==> src/rtl/muldiv_unit_pkg.sv <==
// Shared types for the iterative multiply/divide unit: op codes and FSM states.
package muldiv_unit_pkg;

   typedef enum logic [2:0] {
      MULT  = 3'd0,
      MULTU = 3'd1,
      DIV   = 3'd2,
      DIVU  = 3'd3,
      MTHI  = 3'd4,
      MTLO  = 3'd5
   } muldiv_op_t;

   typedef logic [1:0] muldiv_state_t;

   localparam muldiv_state_t ST_IDLE = 2'd0;
   localparam muldiv_state_t ST_CALC = 2'd1;
   localparam muldiv_state_t ST_FIX  = 2'd2;

   // True for the ops that run through the iterative datapath.
   function automatic logic is_arith_op(input logic [2:0] op);
      return (op == MULT) || (op == MULTU) || (op == DIV) || (op == DIVU);
   endfunction

   // True for the signed variants, whose operands are converted to magnitudes.
   function automatic logic is_signed_op(input logic [2:0] op);
      return (op == MULT) || (op == DIV);
   endfunction

endpackage

==> src/rtl/muldiv_unit_if.sv <==
// Issue/result bus between the execute-stage controller and the mul/div unit.
interface muldiv_if
   import muldiv_unit_pkg::*;
#(
   parameter int WIDTH = 32
);
   logic                            start;
   logic [$bits(muldiv_op_t)-1:0]   op;
   logic [WIDTH-1:0]                a;
   logic [WIDTH-1:0]                b;
   logic                            flush;
   logic                            busy;
   logic                            done;
   logic [WIDTH-1:0]                hi;
   logic [WIDTH-1:0]                lo;

   modport master (output start, op, a, b, flush, input busy, done, hi, lo);
   modport slave  (input start, op, a, b, flush, output busy, done, hi, lo);
endinterface

==> src/rtl/muldiv_unit_d_en_reg.sv <==
// Plain enabled register with asynchronous clear, used for HI and LO.
module d_en_reg #(
   parameter int WIDTH = 32
) (
   input  logic             clock,
   input  logic             reset,
   input  logic             en_i,
   input  logic [WIDTH-1:0] d_i,
   output logic [WIDTH-1:0] q_o
);

   // Load on enable, clear on reset.
   always_ff @(posedge clock or posedge reset) begin
      if (reset)     q_o <= '0;
      else if (en_i) q_o <= d_i;
   end

endmodule

==> src/rtl/muldiv_unit.sv <==
// Iterative multiply/divide unit owning HI/LO. Fixed WIDTH-cycle CALC phase
// followed by one FIX cycle for sign correction and the register write.
module muldiv_unit
   import muldiv_unit_pkg::*;
#(
   parameter int WIDTH = 32
) (
   input  logic   clock,
   input  logic   reset,
   muldiv_if.slave bus
);

   localparam int CNT_W = $clog2(WIDTH + 1);

   muldiv_state_t        state_q, state_d;
   logic [CNT_W-1:0]     cnt_q, cnt_d;
   logic                 is_div_q, is_div_d;
   logic                 neg_res_q, neg_res_d;
   logic                 neg_rem_q, neg_rem_d;
   logic                 dz_q, dz_d;
   logic [WIDTH-1:0]     a_raw_q, a_raw_d;
   logic [WIDTH-1:0]     opnd_q, opnd_d;
   logic [2*WIDTH-1:0]   acc_q, acc_d;
   logic [WIDTH-1:0]     rem_q, rem_d;
   logic                 done_q, done_d;

   logic                 hi_en, lo_en;
   logic [WIDTH-1:0]     hi_d, lo_d;
   logic [WIDTH-1:0]     res_hi, res_lo;

   logic                 sgn_op;
   logic [WIDTH-1:0]     mag_a, mag_b;
   logic [WIDTH:0]       mul_sum;
   logic [WIDTH:0]       div_shift;
   logic [WIDTH:0]       div_diff;
   logic [2*WIDTH-1:0]   prod_fix;

   // Operand magnitudes and per-iteration arithmetic.
   always_comb begin
      sgn_op    = is_signed_op(bus.op);
      mag_a     = (sgn_op && bus.a[WIDTH-1]) ? -bus.a : bus.a;
      mag_b     = (sgn_op && bus.b[WIDTH-1]) ? -bus.b : bus.b;
      mul_sum   = {1'b0, acc_q[2*WIDTH-1:WIDTH]}
                + ({1'b0, opnd_q} & {(WIDTH+1){acc_q[0]}});
      div_shift = {rem_q, acc_q[WIDTH-1]};
      div_diff  = div_shift - {1'b0, opnd_q};
      prod_fix  = neg_res_q ? -acc_q : acc_q;
   end

   // Sign-corrected final result, with the divide-by-zero override.
   always_comb begin
      res_hi = '0;
      res_lo = '0;
      if (!is_div_q) begin
         res_hi = prod_fix[2*WIDTH-1:WIDTH];
         res_lo = prod_fix[WIDTH-1:0];
      end else if (dz_q) begin
         res_hi = a_raw_q;
         res_lo = '1;
      end else begin
         res_hi = neg_rem_q ? -rem_q : rem_q;
         res_lo = neg_res_q ? -acc_q[WIDTH-1:0] : acc_q[WIDTH-1:0];
      end
   end

   // FSM, datapath next state and HI/LO write enables.
   always_comb begin
      state_d   = state_q;
      cnt_d     = cnt_q;
      is_div_d  = is_div_q;
      neg_res_d = neg_res_q;
      neg_rem_d = neg_rem_q;
      dz_d      = dz_q;
      a_raw_d   = a_raw_q;
      opnd_d    = opnd_q;
      acc_d     = acc_q;
      rem_d     = rem_q;
      done_d    = 1'b0;
      hi_en     = 1'b0;
      lo_en     = 1'b0;
      hi_d      = bus.a;
      lo_d      = bus.a;

      if (bus.flush) begin
         state_d = ST_IDLE;
      end else begin
         case (state_q)
            ST_IDLE: begin
               if (bus.start && is_arith_op(bus.op)) begin
                  state_d   = ST_CALC;
                  cnt_d     = '0;
                  is_div_d  = (bus.op == DIV) || (bus.op == DIVU);
                  neg_res_d = sgn_op && (bus.a[WIDTH-1] ^ bus.b[WIDTH-1]);
                  neg_rem_d = sgn_op && bus.a[WIDTH-1];
                  dz_d      = ((bus.op == DIV) || (bus.op == DIVU)) && (bus.b == '0);
                  a_raw_d   = bus.a;
                  opnd_d    = mag_b;
                  acc_d     = {{WIDTH{1'b0}}, mag_a};
                  rem_d     = '0;
               end else if (bus.start && (bus.op == MTHI)) begin
                  hi_en = 1'b1;
               end else if (bus.start && (bus.op == MTLO)) begin
                  lo_en = 1'b1;
               end
            end
            ST_CALC: begin
               if (!is_div_q) begin
                  acc_d = {mul_sum, acc_q[WIDTH-1:1]};
               end else if (!div_diff[WIDTH]) begin
                  rem_d = div_diff[WIDTH-1:0];
                  acc_d = {acc_q[2*WIDTH-1:WIDTH], acc_q[WIDTH-2:0], 1'b1};
               end else begin
                  rem_d = div_shift[WIDTH-1:0];
                  acc_d = {acc_q[2*WIDTH-1:WIDTH], acc_q[WIDTH-2:0], 1'b0};
               end
               cnt_d = cnt_q + 1'b1;
               if (cnt_q == CNT_W'(WIDTH - 1)) state_d = ST_FIX;
            end
            ST_FIX: begin
               state_d = ST_IDLE;
               done_d  = 1'b1;
               hi_en   = 1'b1;
               lo_en   = 1'b1;
               hi_d    = res_hi;
               lo_d    = res_lo;
            end
            default: state_d = ST_IDLE;
         endcase
      end
   end

   // Control and datapath state, all cleared by the asynchronous reset.
   always_ff @(posedge clock or posedge reset) begin
      if (reset) begin
         state_q   <= ST_IDLE;
         cnt_q     <= '0;
         is_div_q  <= 1'b0;
         neg_res_q <= 1'b0;
         neg_rem_q <= 1'b0;
         dz_q      <= 1'b0;
         a_raw_q   <= '0;
         opnd_q    <= '0;
         acc_q     <= '0;
         rem_q     <= '0;
         done_q    <= 1'b0;
      end else begin
         state_q   <= state_d;
         cnt_q     <= cnt_d;
         is_div_q  <= is_div_d;
         neg_res_q <= neg_res_d;
         neg_rem_q <= neg_rem_d;
         dz_q      <= dz_d;
         a_raw_q   <= a_raw_d;
         opnd_q    <= opnd_d;
         acc_q     <= acc_d;
         rem_q     <= rem_d;
         done_q    <= done_d;
      end
   end

   d_en_reg #(.WIDTH(WIDTH)) u_hi (
      .clock (clock),
      .reset (reset),
      .en_i  (hi_en),
      .d_i   (hi_d),
      .q_o   (bus.hi)
   );

   d_en_reg #(.WIDTH(WIDTH)) u_lo (
      .clock (clock),
      .reset (reset),
      .en_i  (lo_en),
      .d_i   (lo_d),
      .q_o   (bus.lo)
   );

   assign bus.busy = (state_q != ST_IDLE);
   assign bus.done = done_q;

endmodule

==> src/flat_wrapper.sv <==
// flat-port wrapper written by rule: the top's interface ports become plain ports
module muldiv_unit_flat import muldiv_unit_pkg::*;
#(
   parameter int WIDTH = 32
)
  (clock, reset, bus_start, bus_op, bus_a, bus_b, bus_flush, bus_busy, bus_done, bus_hi, bus_lo);
  muldiv_if #(.WIDTH(WIDTH)) bus_i ();
  input  logic clock;
  input  logic reset;
  input wire logic [$bits(bus_i.start)-1:0] bus_start;
  input wire logic [$bits(bus_i.op)-1:0] bus_op;
  input wire logic [$bits(bus_i.a)-1:0] bus_a;
  input wire logic [$bits(bus_i.b)-1:0] bus_b;
  input wire logic [$bits(bus_i.flush)-1:0] bus_flush;
  output wire logic [$bits(bus_i.busy)-1:0] bus_busy;
  output wire logic [$bits(bus_i.done)-1:0] bus_done;
  output wire logic [$bits(bus_i.hi)-1:0] bus_hi;
  output wire logic [$bits(bus_i.lo)-1:0] bus_lo;
  assign bus_i.start = bus_start;
  assign bus_i.op = bus_op;
  assign bus_i.a = bus_a;
  assign bus_i.b = bus_b;
  assign bus_i.flush = bus_flush;
  assign bus_busy = bus_i.busy;
  assign bus_done = bus_i.done;
  assign bus_hi = bus_i.hi;
  assign bus_lo = bus_i.lo;
  muldiv_unit #(.WIDTH(WIDTH)) u_core (.clock(clock), .reset(reset), .bus(bus_i));
endmodule
==> config.mk <==
export PLATFORM = ihp-sg13g2
export DESIGN_NAME = muldiv_unit_flat
export DESIGN_NICKNAME = d
export VERILOG_FILES = /design/src/rtl/muldiv_unit_pkg.sv /design/src/rtl/muldiv_unit_if.sv /design/src/rtl/muldiv_unit_d_en_reg.sv /design/src/rtl/muldiv_unit.sv /design/src/flat_wrapper.sv
export SDC_FILE = /design/constraint.sdc
export NUM_CORES = 1
export LEC_CHECK = 0
export BUFFER_PORTS_ARGS = -buffer_cell sg13g2_buf_2
export CAP_MARGIN = 0
export CORE_MARGIN = 22
export CORE_UTILIZATION = 62
export CTS_CLUSTER_SIZE = 4
export DETAILED_ROUTE_END_ITERATION = 10
export HOLD_SLACK_MARGIN = 0.12
export PLACE_DENSITY_LB_ADDON = 0.05
export REMOVE_ABC_BUFFERS = 1
export SLEW_MARGIN = 20
export SYNTH_ARGS = -nofsm -noshare
export SYNTH_HDL_FRONTEND = slang
export SYNTH_SLANG_ARGS = --single-unit
==> constraint.sdc <==
create_clock -name clock -period 5.6 [get_ports clock]
set_input_delay 0.84 -clock clock [delete_from_list [all_inputs] [get_ports clock]]
set_output_delay 0.84 -clock clock [all_outputs]
set_load 0.01 [all_outputs]
==> results of run 1 <==
[cell usage after synthesis (all sizes together)]
cell      n  share of area, %
nor2    152               3.3
nand4    18              0.58
o21ai   382                10
buf     341               7.7
inv      92               1.5
nand3    38               1.0
nor3     71               2.0
and2     30              0.81
dfrbpq  237                34
a221oi   38               1.6
xnor2   174               7.5
nand2   346               7.4
mux2     71               3.8
a22oi    87               2.8
or4      16              0.69
or3      19              0.72
a21oi   106               2.9
or2      19              0.51
and4      2             0.086
nand2b  116               3.1
nor4     16              0.55
nor2b    47               1.3
nand3b   11              0.41
a21o     20              0.75
and3      8              0.30
xor2     92               4.0
[metrics by stage]
step                      instance area (um2)  power, W
final                                   37700   0.00661
after global routing                    37700   0.00682
after CTS                               37700   0.00661
after detailed placement                34100   0.00377
after global placement                  34100   0.00375
after floorplan                         31100   0.00344
[power by group through the flow]
stage | logic [W] | registers, W | clock network (W)
2_1_floorplan | 0.000583 | 0.00286 | 0
3_3_place_gp | 0.000940 | 0.00281 | 0
3_5_place_dp | 0.000958 | 0.00281 | 0
4_1_cts | 0.000969 | 0.00280 | 0.00283
5_1_grt | 0.00107 | 0.00283 | 0.00292
6_report | 0.000972 | 0.00280 | 0.00283
[layout make-up]
type / instances / share of cell area (%)
Clock buffer: 81 / 9.68
Clock inverter: 2 / 0.0337
Inverter: 92 / 1.33
Multi-Input combinational cell: 1879 / 50.4
Sequential cell: 237 / 30.8
Timing Repair Buffer: 372 / 7.81
[sequential cells by signal, summed over array words and instances (netlist names), 2 cells and up]
register	cells
u_core.state_q	2
u_core.u_lo.q_o	32
u_core.acc_q	64
u_core.rem_q	32
u_core.cnt_q	6
u_core.a_raw_q	32
u_core.u_hi.q_o	32
u_core.opnd_q	32
[layer usage]
| layer | GRT usage [%] | up-vias | wire length [um] |
|---|---|---|---|
| Metal3 | 19.5 | 595 | 32800 |
| Metal5 | 0 | - | 7 |
| Metal4 | 0.146 | 6 | 3700 |
| Metal2 | 30.5 | 8043 | 37100 |
| Metal1 | - | 8870 | - |
[cell families (layout without fill, tap and decap cells)]
family | after synthesis | after routing | synth area share [%]
AND/OR/NAND/NOR | 909 | 909 | 22.8
AO/OA/AOI/OAI | 633 | 633 | 18.3
buffers and inverters | 433 | 547 | 9.18
XOR/XNOR | 266 | 266 | 11.5
flip-flops | 237 | 237 | 34.4
multiplexers | 71 | 71 | 3.82
[worst max-delay path: stages, from the launching register on]
cell	delay (ns)
dfrbpq_1	0.23
or4_1	0.28
or4_1	0.28
or4_1	0.26
nor4_2	0.20
nand4_1	0.25
nor3_2	0.12
nor2b_2	0.17
nand4_1	0.43
or4_1	0.33
or4_1	0.21
nor3_2	0.16
nand3b_1	0.20
or4_1	0.29
or3_1	0.20
or2_1	0.17
nor3_2	0.09
mux2_1	0.17
o21ai_1	0.09
a21oi_1	0.04
[worst paths after layout]
check / startpoint / endpoint / slack [ns] / cells after the start
max in group asynchronous: reset / u_core.opnd_q[31] / 3.38 / 7
worst max-delay path: u_core.acc_q[0] / u_core.u_hi.q_o[31] / 1.29 / 19
worst min register to register: u_core.acc_q[22] / u_core.acc_q[22] / 0.28 / 2
worst min-delay path: u_core.acc_q[22] / u_core.acc_q[22] / 0.28 / 2
worst max register to register: u_core.acc_q[0] / u_core.u_hi.q_o[31] / 1.29 / 19
min in group asynchronous: reset / u_core.u_lo.q_o[18] / 0.79 / 2
==> reports/results.ini, run 1 <==
[outcome]
status=finished, violations left
violations=max-fanout violations

[yosys]
syn_avg_cell_area_um2=13.2
syn_area_mm2=0.0337
postSynthCellCount=2549
synth_warnings=1
ys_ff_latch=237
yosysSeqAreaShare_pct=34.4
synth.distinct_cells=32

[timing]
setup_tns_ns=0
finalWorstSetupSlack_ns=1.29
max-slew-margin-rel_pct=81.1
fmax_mhz=232
skew_ns=0.0272
hold_viol_final=0
period_needed_ns=4.31
tightestPinTransition_ns=0.474
rsz0062_at_grt=no
setup_viol=0
fin_crit_sh_pct=77.0
drv_fanout=1
slew_violations=0
holdWs_ns=0.284

[setup_path]
cp_data_required_time_ns=5.85
worstSetupEndpointType=flip-flop
crit_path_max_fanout=8
start_kind=flip-flop
cp_data_arrival_time_ns=4.57
worstSetupPathType=reg -> reg

[route]
wl_per_cell_um=27.6
vias=17500
drt-pass1-iter-count=4
drt_iter0_drc=1072
drc=0
postRouteWirelength_mm=73.6
postRouteAntennaNets=0
vias_per_cell=6.58

[die]
die-height_um=277
dieArea_mm2=0.0768
io-pin-count=137
die_w_um=277
tap_cells=0
row_count=61
core_area_mm2=0.0537
start_util_pct=62.8

[finish]
final_cell_mix=o21ai_1 (382), nand2_1 (346), dfrbpq_1 (237)
fin_cells=2663
mostFrequentLayoutCell=o21ai_1
multi_input_area_mm2=0.0190
fill_cells=2636
layout.nets=2730
syn2layout_area_growth_pct=11.9
layout-drive-gt1-share_pct=8.37
diodes=0
fin_util_pct=70.3
seq_area_mm2=0.0116

[clocking]
clockBufferDepth=3
hold_buffers=0
cts.sinks=237
insertion_delay_ns=0.40
path_clk_slew_ns=0.02
cts_tree=done
cts_buffers=77
cts_max_level=4
cts_setup_buffers=0
cts-root-buf=buf_8
cts_resized=0

[global_route]
grt_pass1_wl_mm=113
antenna_found_initial=0
grt_overflow=0
grt_max_degree=17
grt.total_usage_pct=12.3
grt_pass1_vias=16600

[flow_run]
maxCapViolCount=0

[pwr]
switching_power_w=0.00147
swShare_pct=22.2
p_int_w=0.00514
pwr-share-comb_pct=14.7
power_frac_seq_pct=42.4
power_density_mw_per_mm2=175
ir_worst_vdd_v=0.00411
power.leakage_nw=1240
p_clk_share_pct=42.9

[placement]
detailed_place_hpwl_mm=57.9
io_buffers=136
place_congestion=0.509
dp_slack_ns=1.28
dp.cells=2580

[min_path]
worstHoldPathType=reg -> reg

No activity file was read; power rests on OpenSTA's default activity.
==> run 2, diff against run 1 <==
ABC_AREA = 1   (was default)
CORE_UTILIZATION = 56   (was 62)
clock period = 3.7 ns   (was 5.6 ns; I/O delays follow)
==> run 2 against run 1 <==
  * The run ends with max-fanout violations, negative setup slack unresolved
  * Sequential share of layout area fell by 0.45 points
  * Hold slack better by 0.0041 ns
  * Largest cell class unchanged
  * Design area up 1.6%
  * First-iteration DRC count is 39% higher
==> reports/results.ini, run 2 <==
[timing]
max-slew-margin-rel_pct=78.6
slew_violations=0
drv_fanout=1
skew_ns=0.0228
hold_viol_final=0
fin_crit_sh_pct=120
period_needed_ns=4.43
rsz0062_at_grt=yes
setup_viol=35
fmax_mhz=226
finalWorstSetupSlack_ns=-0.732
setup_tns_ns=-18.75
tightestPinTransition_ns=0.536

[setup_path]
rr_worst_depth=48
worstSetupPathType=reg -> reg
slowest_delay_ns=0.19
r2r-start=u_core.acc_q[1]
worstSetupEndpointType=flip-flop
crit_start=u_core.acc_q[1]
crit_path_max_fanout=4
cp_data_required_time_ns=3.98
cp_data_arrival_time_ns=4.71
crit_slowest_cell=nand3_1
r2r_slack_ns=-0.73
rr_endpoint=u_core.u_hi.q_o[27]
start_kind=flip-flop
cp_common_cell=nor2_2

[die]
core_area_mm2=0.0539
dieArea_mm2=0.0774
die-height_um=278
tap_cells=0
row_count=61
start_util_pct=57.0
die_w_um=278
io-pin-count=137

[clocking]
cts_max_level=4
cts_tree=done
cts.sinks=237
path_clk_slew_ns=0.02
cts-root-buf=buf_8
clockBufferDepth=3
hold_buffers=0
cts_buffers=77
insertion_delay_ns=0.40

[finish]
final_cell_mix=buf_1 (469), nand2_1 (342), o21ai_1 (237)
fin_area_mm2=0.0383
layout.nets=3029
fin_cells=2962
diodes=0
regMostFlops=u_core.acc_q
fill_cells=2617
mostFrequentLayoutCell=buf_1
syn2layout_area_growth_pct=24.7
layout-drive-gt1-share_pct=14.1
largest_reg_flops=64
fin_util_pct=71.1

[placement]
place_congestion=0.504
place_area_mm2=0.0329
io_buffers=136
dp.cells=2710
detailed_place_hpwl_mm=60.0

[yosys]
synth.distinct_cells=36
yosys.area.top_type=dfrbpq_1
postSynthCellCount=2450
syn_area_mm2=0.0307
synthTopCellsByArea=dfrbpq_1 (38%), nand2_1 (8.7%), o21ai_1 (7.0%)
ys_ff_latch=237
synthTopCellsByCount=nand2_1 (367), inv_1 (246), dfrbpq_1 (237), o21ai_1 (237), nand3_1 (220)
synth_warnings=1
yosysSeqAreaShare_pct=37.8
post-synth-top-count-cell=nand2_1
synth_top_cell_area_share_pct=37.8
synth-main-ff-cell=dfrbpq_1
syn_avg_cell_area_um2=12.5

[pwr]
p_total_w=0.0103
pwr-share-comb_pct=17.0
power_frac_seq_pct=41.5
ir_worst_vdd_v=0.0104
switching_power_w=0.00247
p_clk_share_pct=41.5
swShare_pct=24.0
p_int_w=0.00783
power_density_mw_per_mm2=269
power.leakage_nw=1250

[outcome]
status=finished, violations left
violations=max-fanout violations, negative setup slack

[route]
vias=19000
vias_per_cell=6.41
metal2Wirelength_mm=38.0
wl_metal4_mm=6.29
drt_iter0_drc=1493
drc=0
postRouteWirelength_mm=81.0
postRouteAntennaNets=0
drt-pass1-iter-count=5
wl_metal3_mm=36.6
wl_per_cell_um=27.4

[min_path]
worstHoldPathType=reg -> reg
worstHoldEndpoint=u_core.cnt_q[4]
worstHoldStart=u_core.cnt_q[4]
holdPathStages=2

[global_route]
grt_pass1_wl_mm=124
grt_overflow=0
grt.total_usage_pct=13.5
grt_max_degree=17
grt_pass1_vias=18300
antenna_found_initial=0

[flow_run]
maxCapViolCount=0

[run 2: changes by cell type after synthesis, sizes merged, moves of 45 or more]
cell,before,now
nand2,346,391
inv,92,255
buf,341,217
a22oi,87,139
o21ai,382,237
xor2,92,22
nand3,38,220
a21oi,106,183
xnor2,174,74
mux2,71,0
nor2,152,221
[run 2: cells by family after synthesis]
logic type,after synthesis,share of synthesized area (%)
simple gates,1049,28.5
compound gates,596,19.0
flops,237,37.8
buf+inv,472,10.1
xor+xnor,96,4.53
[run 2: routing by layer]
metal | vias up | global-route usage [%] | share of wire (%)
Metal4 | 27 | 1.46 | 7.8
Metal1 | 9398 | - | -
Metal2 | 8607 | 31.6 | 47
Metal3 | 940 | 22.1 | 45
Metal5 | - | 0 | 0.27
[run 2: what timing repair did]
item / 4_1_cts / 5_1_grt
pin swaps: 5 / 56
setup buffers: 152 / 65
setup endpoints to repair: 22 / 82
resized for setup: 20 / 108
[run 2: final cells by class]
cell class                 instances  area, um2  area share, %
clock buffer                      81       3650           9.53
sequential                       237      11600           30.3
timing repair buffer             646       5240           13.7
multi-input combinational       1741      16400           42.7
clock inverter                     2       12.7         0.0331
inverter                         255       1450           3.77
[run 2: critical path, delay by kind of cell, from the launching register on]
family / cells / cell delay [ns]
AND/OR/NAND/NOR: 37 / 3.21
flip-flops: 1 / 0.18
buffers and inverters: 11 / 0.91
[run 2: stage by stage]
step / setup slack [ns] / hold slack [ns]
after floorplan: -1.07 / 0.262
after global placement: -0.217 / 0.270
after detailed placement: -0.286 / 0.283
after CTS: -0.102 / 0.289
after global routing: -0.920 / 0.301
final: -0.732 / 0.288
[run 2: power groups by stage]
| stage | logic (W) | clock network (W) | registers [W] |
|---|---|---|---|
| after floorplan | 0.00103 | 0 | 0.00431 |
| after global placement | 0.00159 | 0 | 0.00427 |
| after detailed placement | 0.00163 | 0 | 0.00428 |
| after CTS | 0.00167 | 0.00427 | 0.00427 |
| after global routing | 0.00194 | 0.00440 | 0.00432 |
| final | 0.00175 | 0.00428 | 0.00428 |
[run 2: worst max path at each step]
| stage | to | slack, ns | depth (start not counted) |
|---|---|---|---|
| 6_report | u_core.u_hi.q_o[27] | -0.73 | 48 |
| 5_1_grt | u_core.u_hi.q_o[27] | -0.92 | 48 |
| 4_1_cts | u_core.u_hi.q_o[24] | -0.10 | 46 |
| 3_5_place_dp | u_core.opnd_q[31] | -0.29 | 29 |
| 3_3_place_gp | u_core.opnd_q[31] | -0.22 | 29 |
| 2_1_floorplan | u_core.a_raw_q[0] | -1.07 | 1 |
==> run 3, diff against run 2 <==
CORE_UTILIZATION = 40   (was 56)
CTS_BUF_LIST = sg13g2_buf_8   (was default)
==> run 3 against run 2 <==
  * The run still ends with max-fanout violations, negative setup slack unresolved
  * Count of clock-buffer cells in the layout did not move
  * Utilization fell by 23 points
  * Hold slack better by 0.0034 ns
  * Sequential power hardly changed
  * Critical path type unchanged
  * Final cell count down 0.54%
  * Largest power group unchanged
  * Register-to-register slack improved by 0.39 ns
  * Via count down 5.6%
  * Global-route usage decreased by 3.1 points
  * Non-clock buffer count fell by 16
==> reports/results.ini, run 3 (synthesis gave the netlist of run 2 again) <==
[timing]
slew_violations=0
hold_viol_final=0
drv_fanout=1
setup_tns_ns=-7.05
setup_viol=31
skew_ns=0.0109
fin_crit_sh_pct=109
finalWorstSetupSlack_ns=-0.344
rsz0062_at_grt=yes
fmax_mhz=247
period_needed_ns=4.04
max-slew-margin-rel_pct=67.5
tightestPinTransition_ns=0.814

[clocking]
cts_max_level=4
insertion_delay_ns=0.34
clockBufferDepth=3
cts.sinks=237
cts-root-buf=buf_8
cts_buffers=77
hold_buffers=0
path_clk_slew_ns=0.03
cts_tree=done

[route]
wl_per_cell_um=28.2
vias=17900
drt_iter0_drc=873
postRouteWirelength_mm=83.0
drc=0
vias_per_cell=6.08
drt-pass1-iter-count=5
postRouteAntennaNets=0

[flow_run]
maxCapViolCount=0

[setup_path]
critPathBufInv=9
crit_slowest_cell=dfrbpq_2
start_kind=flip-flop
crit_path_max_fanout=4
slowest_delay_ns=0.19
worstSetupEndpointType=flip-flop
cp_common_cell=nor2_2
cp_data_required_time_ns=3.92
cp_data_arrival_time_ns=4.26
path_delay_family=simple AND/OR/NAND/NOR gates
worstSetupPathType=reg -> reg

[placement]
place_congestion=0.495
dp.cells=2727
io_buffers=136
detailed_place_hpwl_mm=66.0

[min_path]
worstHoldPathType=reg -> reg

[die]
die_w_um=321
start_util_pct=40.2
core_area_mm2=0.0764
dieArea_mm2=0.103
io-pin-count=137
die-height_um=321
tap_cells=0
row_count=73

[pwr]
power_density_mw_per_mm2=231
ir_worst_vdd_v=0.00970
power.leakage_nw=2640
p_total_w=0.00847

[finish]
multi_input_area_mm2=0.0163
mostFrequentLayoutCell=buf_1
largest_reg_flops=64
layout-drive-gt1-share_pct=14.4
final_cell_mix=buf_1 (453), nand2_1 (338), o21ai_1 (237)
regMostFlops=u_core.acc_q
fill_cells=4820
seq_area_mm2=0.0116
syn2layout_area_growth_pct=19.3
diodes=0
fin_cells=2946
layout.nets=3013

[global_route]
grt.total_usage_pct=10.4
grt_max_degree=17
grt_overflow=0
grt_pass1_wl_mm=125
grt_pass1_vias=17800
antenna_found_initial=0

[outcome]
status=finished, violations left
violations=max-fanout violations, negative setup slack

[run 3: changes by cell type in the layout (fill, tap and decap cells not counted), sizes merged]
cell,previous run,this run
buf,727,711
[run 3: worst paths after layout]
kind	from	to	slack (ns)	cells past startpoint
worst min register to register	u_core.a_raw_q[9]	u_core.a_raw_q[9]	0.29	2
worst min-delay path	u_core.a_raw_q[9]	u_core.a_raw_q[9]	0.29	2
max in group asynchronous	reset	u_core.acc_q[25]	2.08	6
worst max-delay path	u_core.acc_q[0]	u_core.u_hi.q_o[25]	-0.34	44
min in group asynchronous	reset	u_core.opnd_q[30]	0.73	2
worst max register to register	u_core.acc_q[0]	u_core.u_hi.q_o[25]	-0.34	44
[run 3: area by class of cell]
type | instances | area share (%)
clock buffers | 81 | 5.21
clock inverters | 2 | 0.0346
inverters | 255 | 4.01
multi-input cells | 1741 | 44.6
flip-flops and latches | 237 | 31.7
repair buffers | 630 | 14.5
[run 3: per-layer routing]
| layer | GRT usage [%] | routed length [um] | share of wire, % |
|---|---|---|---|
| Metal5 | 0 | 1 | 0.0012 |
| Metal4 | 0.484 | 2830 | 3.4 |
| Metal3 | 18.1 | 39600 | 48 |
| Metal2 | 23.7 | 40600 | 49 |
[run 3: timing repair]
item	in CTS	in global routing
pin swaps	6	47
resized for setup	18	118
setup buffers	105	59
endpoints found under the setup margin	28	81
[run 3: through the flow]
stage | worst slack, ns | hold WS (ns) | util [%] | cell area, um2
after floorplan | -1.07 | 0.262 | - | 29000
after global placement | -0.438 | 0.274 | 43.3 | 33100
after detailed placement | -0.444 | 0.279 | 43.3 | 33100
after CTS | -0.155 | 0.287 | 46.9 | 35900
after global routing | -0.713 | 0.307 | 48.0 | 36700
final | -0.344 | 0.291 | 48.0 | 36700
[run 3: worst register-to-register path, delay by kind of cell, from the launching register on]
family                 cells  stage delay, ns
buffers and inverters      9            0.69
flip-flops                 1            0.19
AND/OR/NAND/NOR           34            2.96
AO/OA/AOI/OAI              1            0.11
[run 3: power breakdown]
part	switching, W	internal (W)	total [W]
sequential	0.000251	0.00402	0.00427
clock	0.000878	0.00160	0.00248
combinational	0.00105	0.000672	0.00172
total	0.00218	0.00629	0.00847
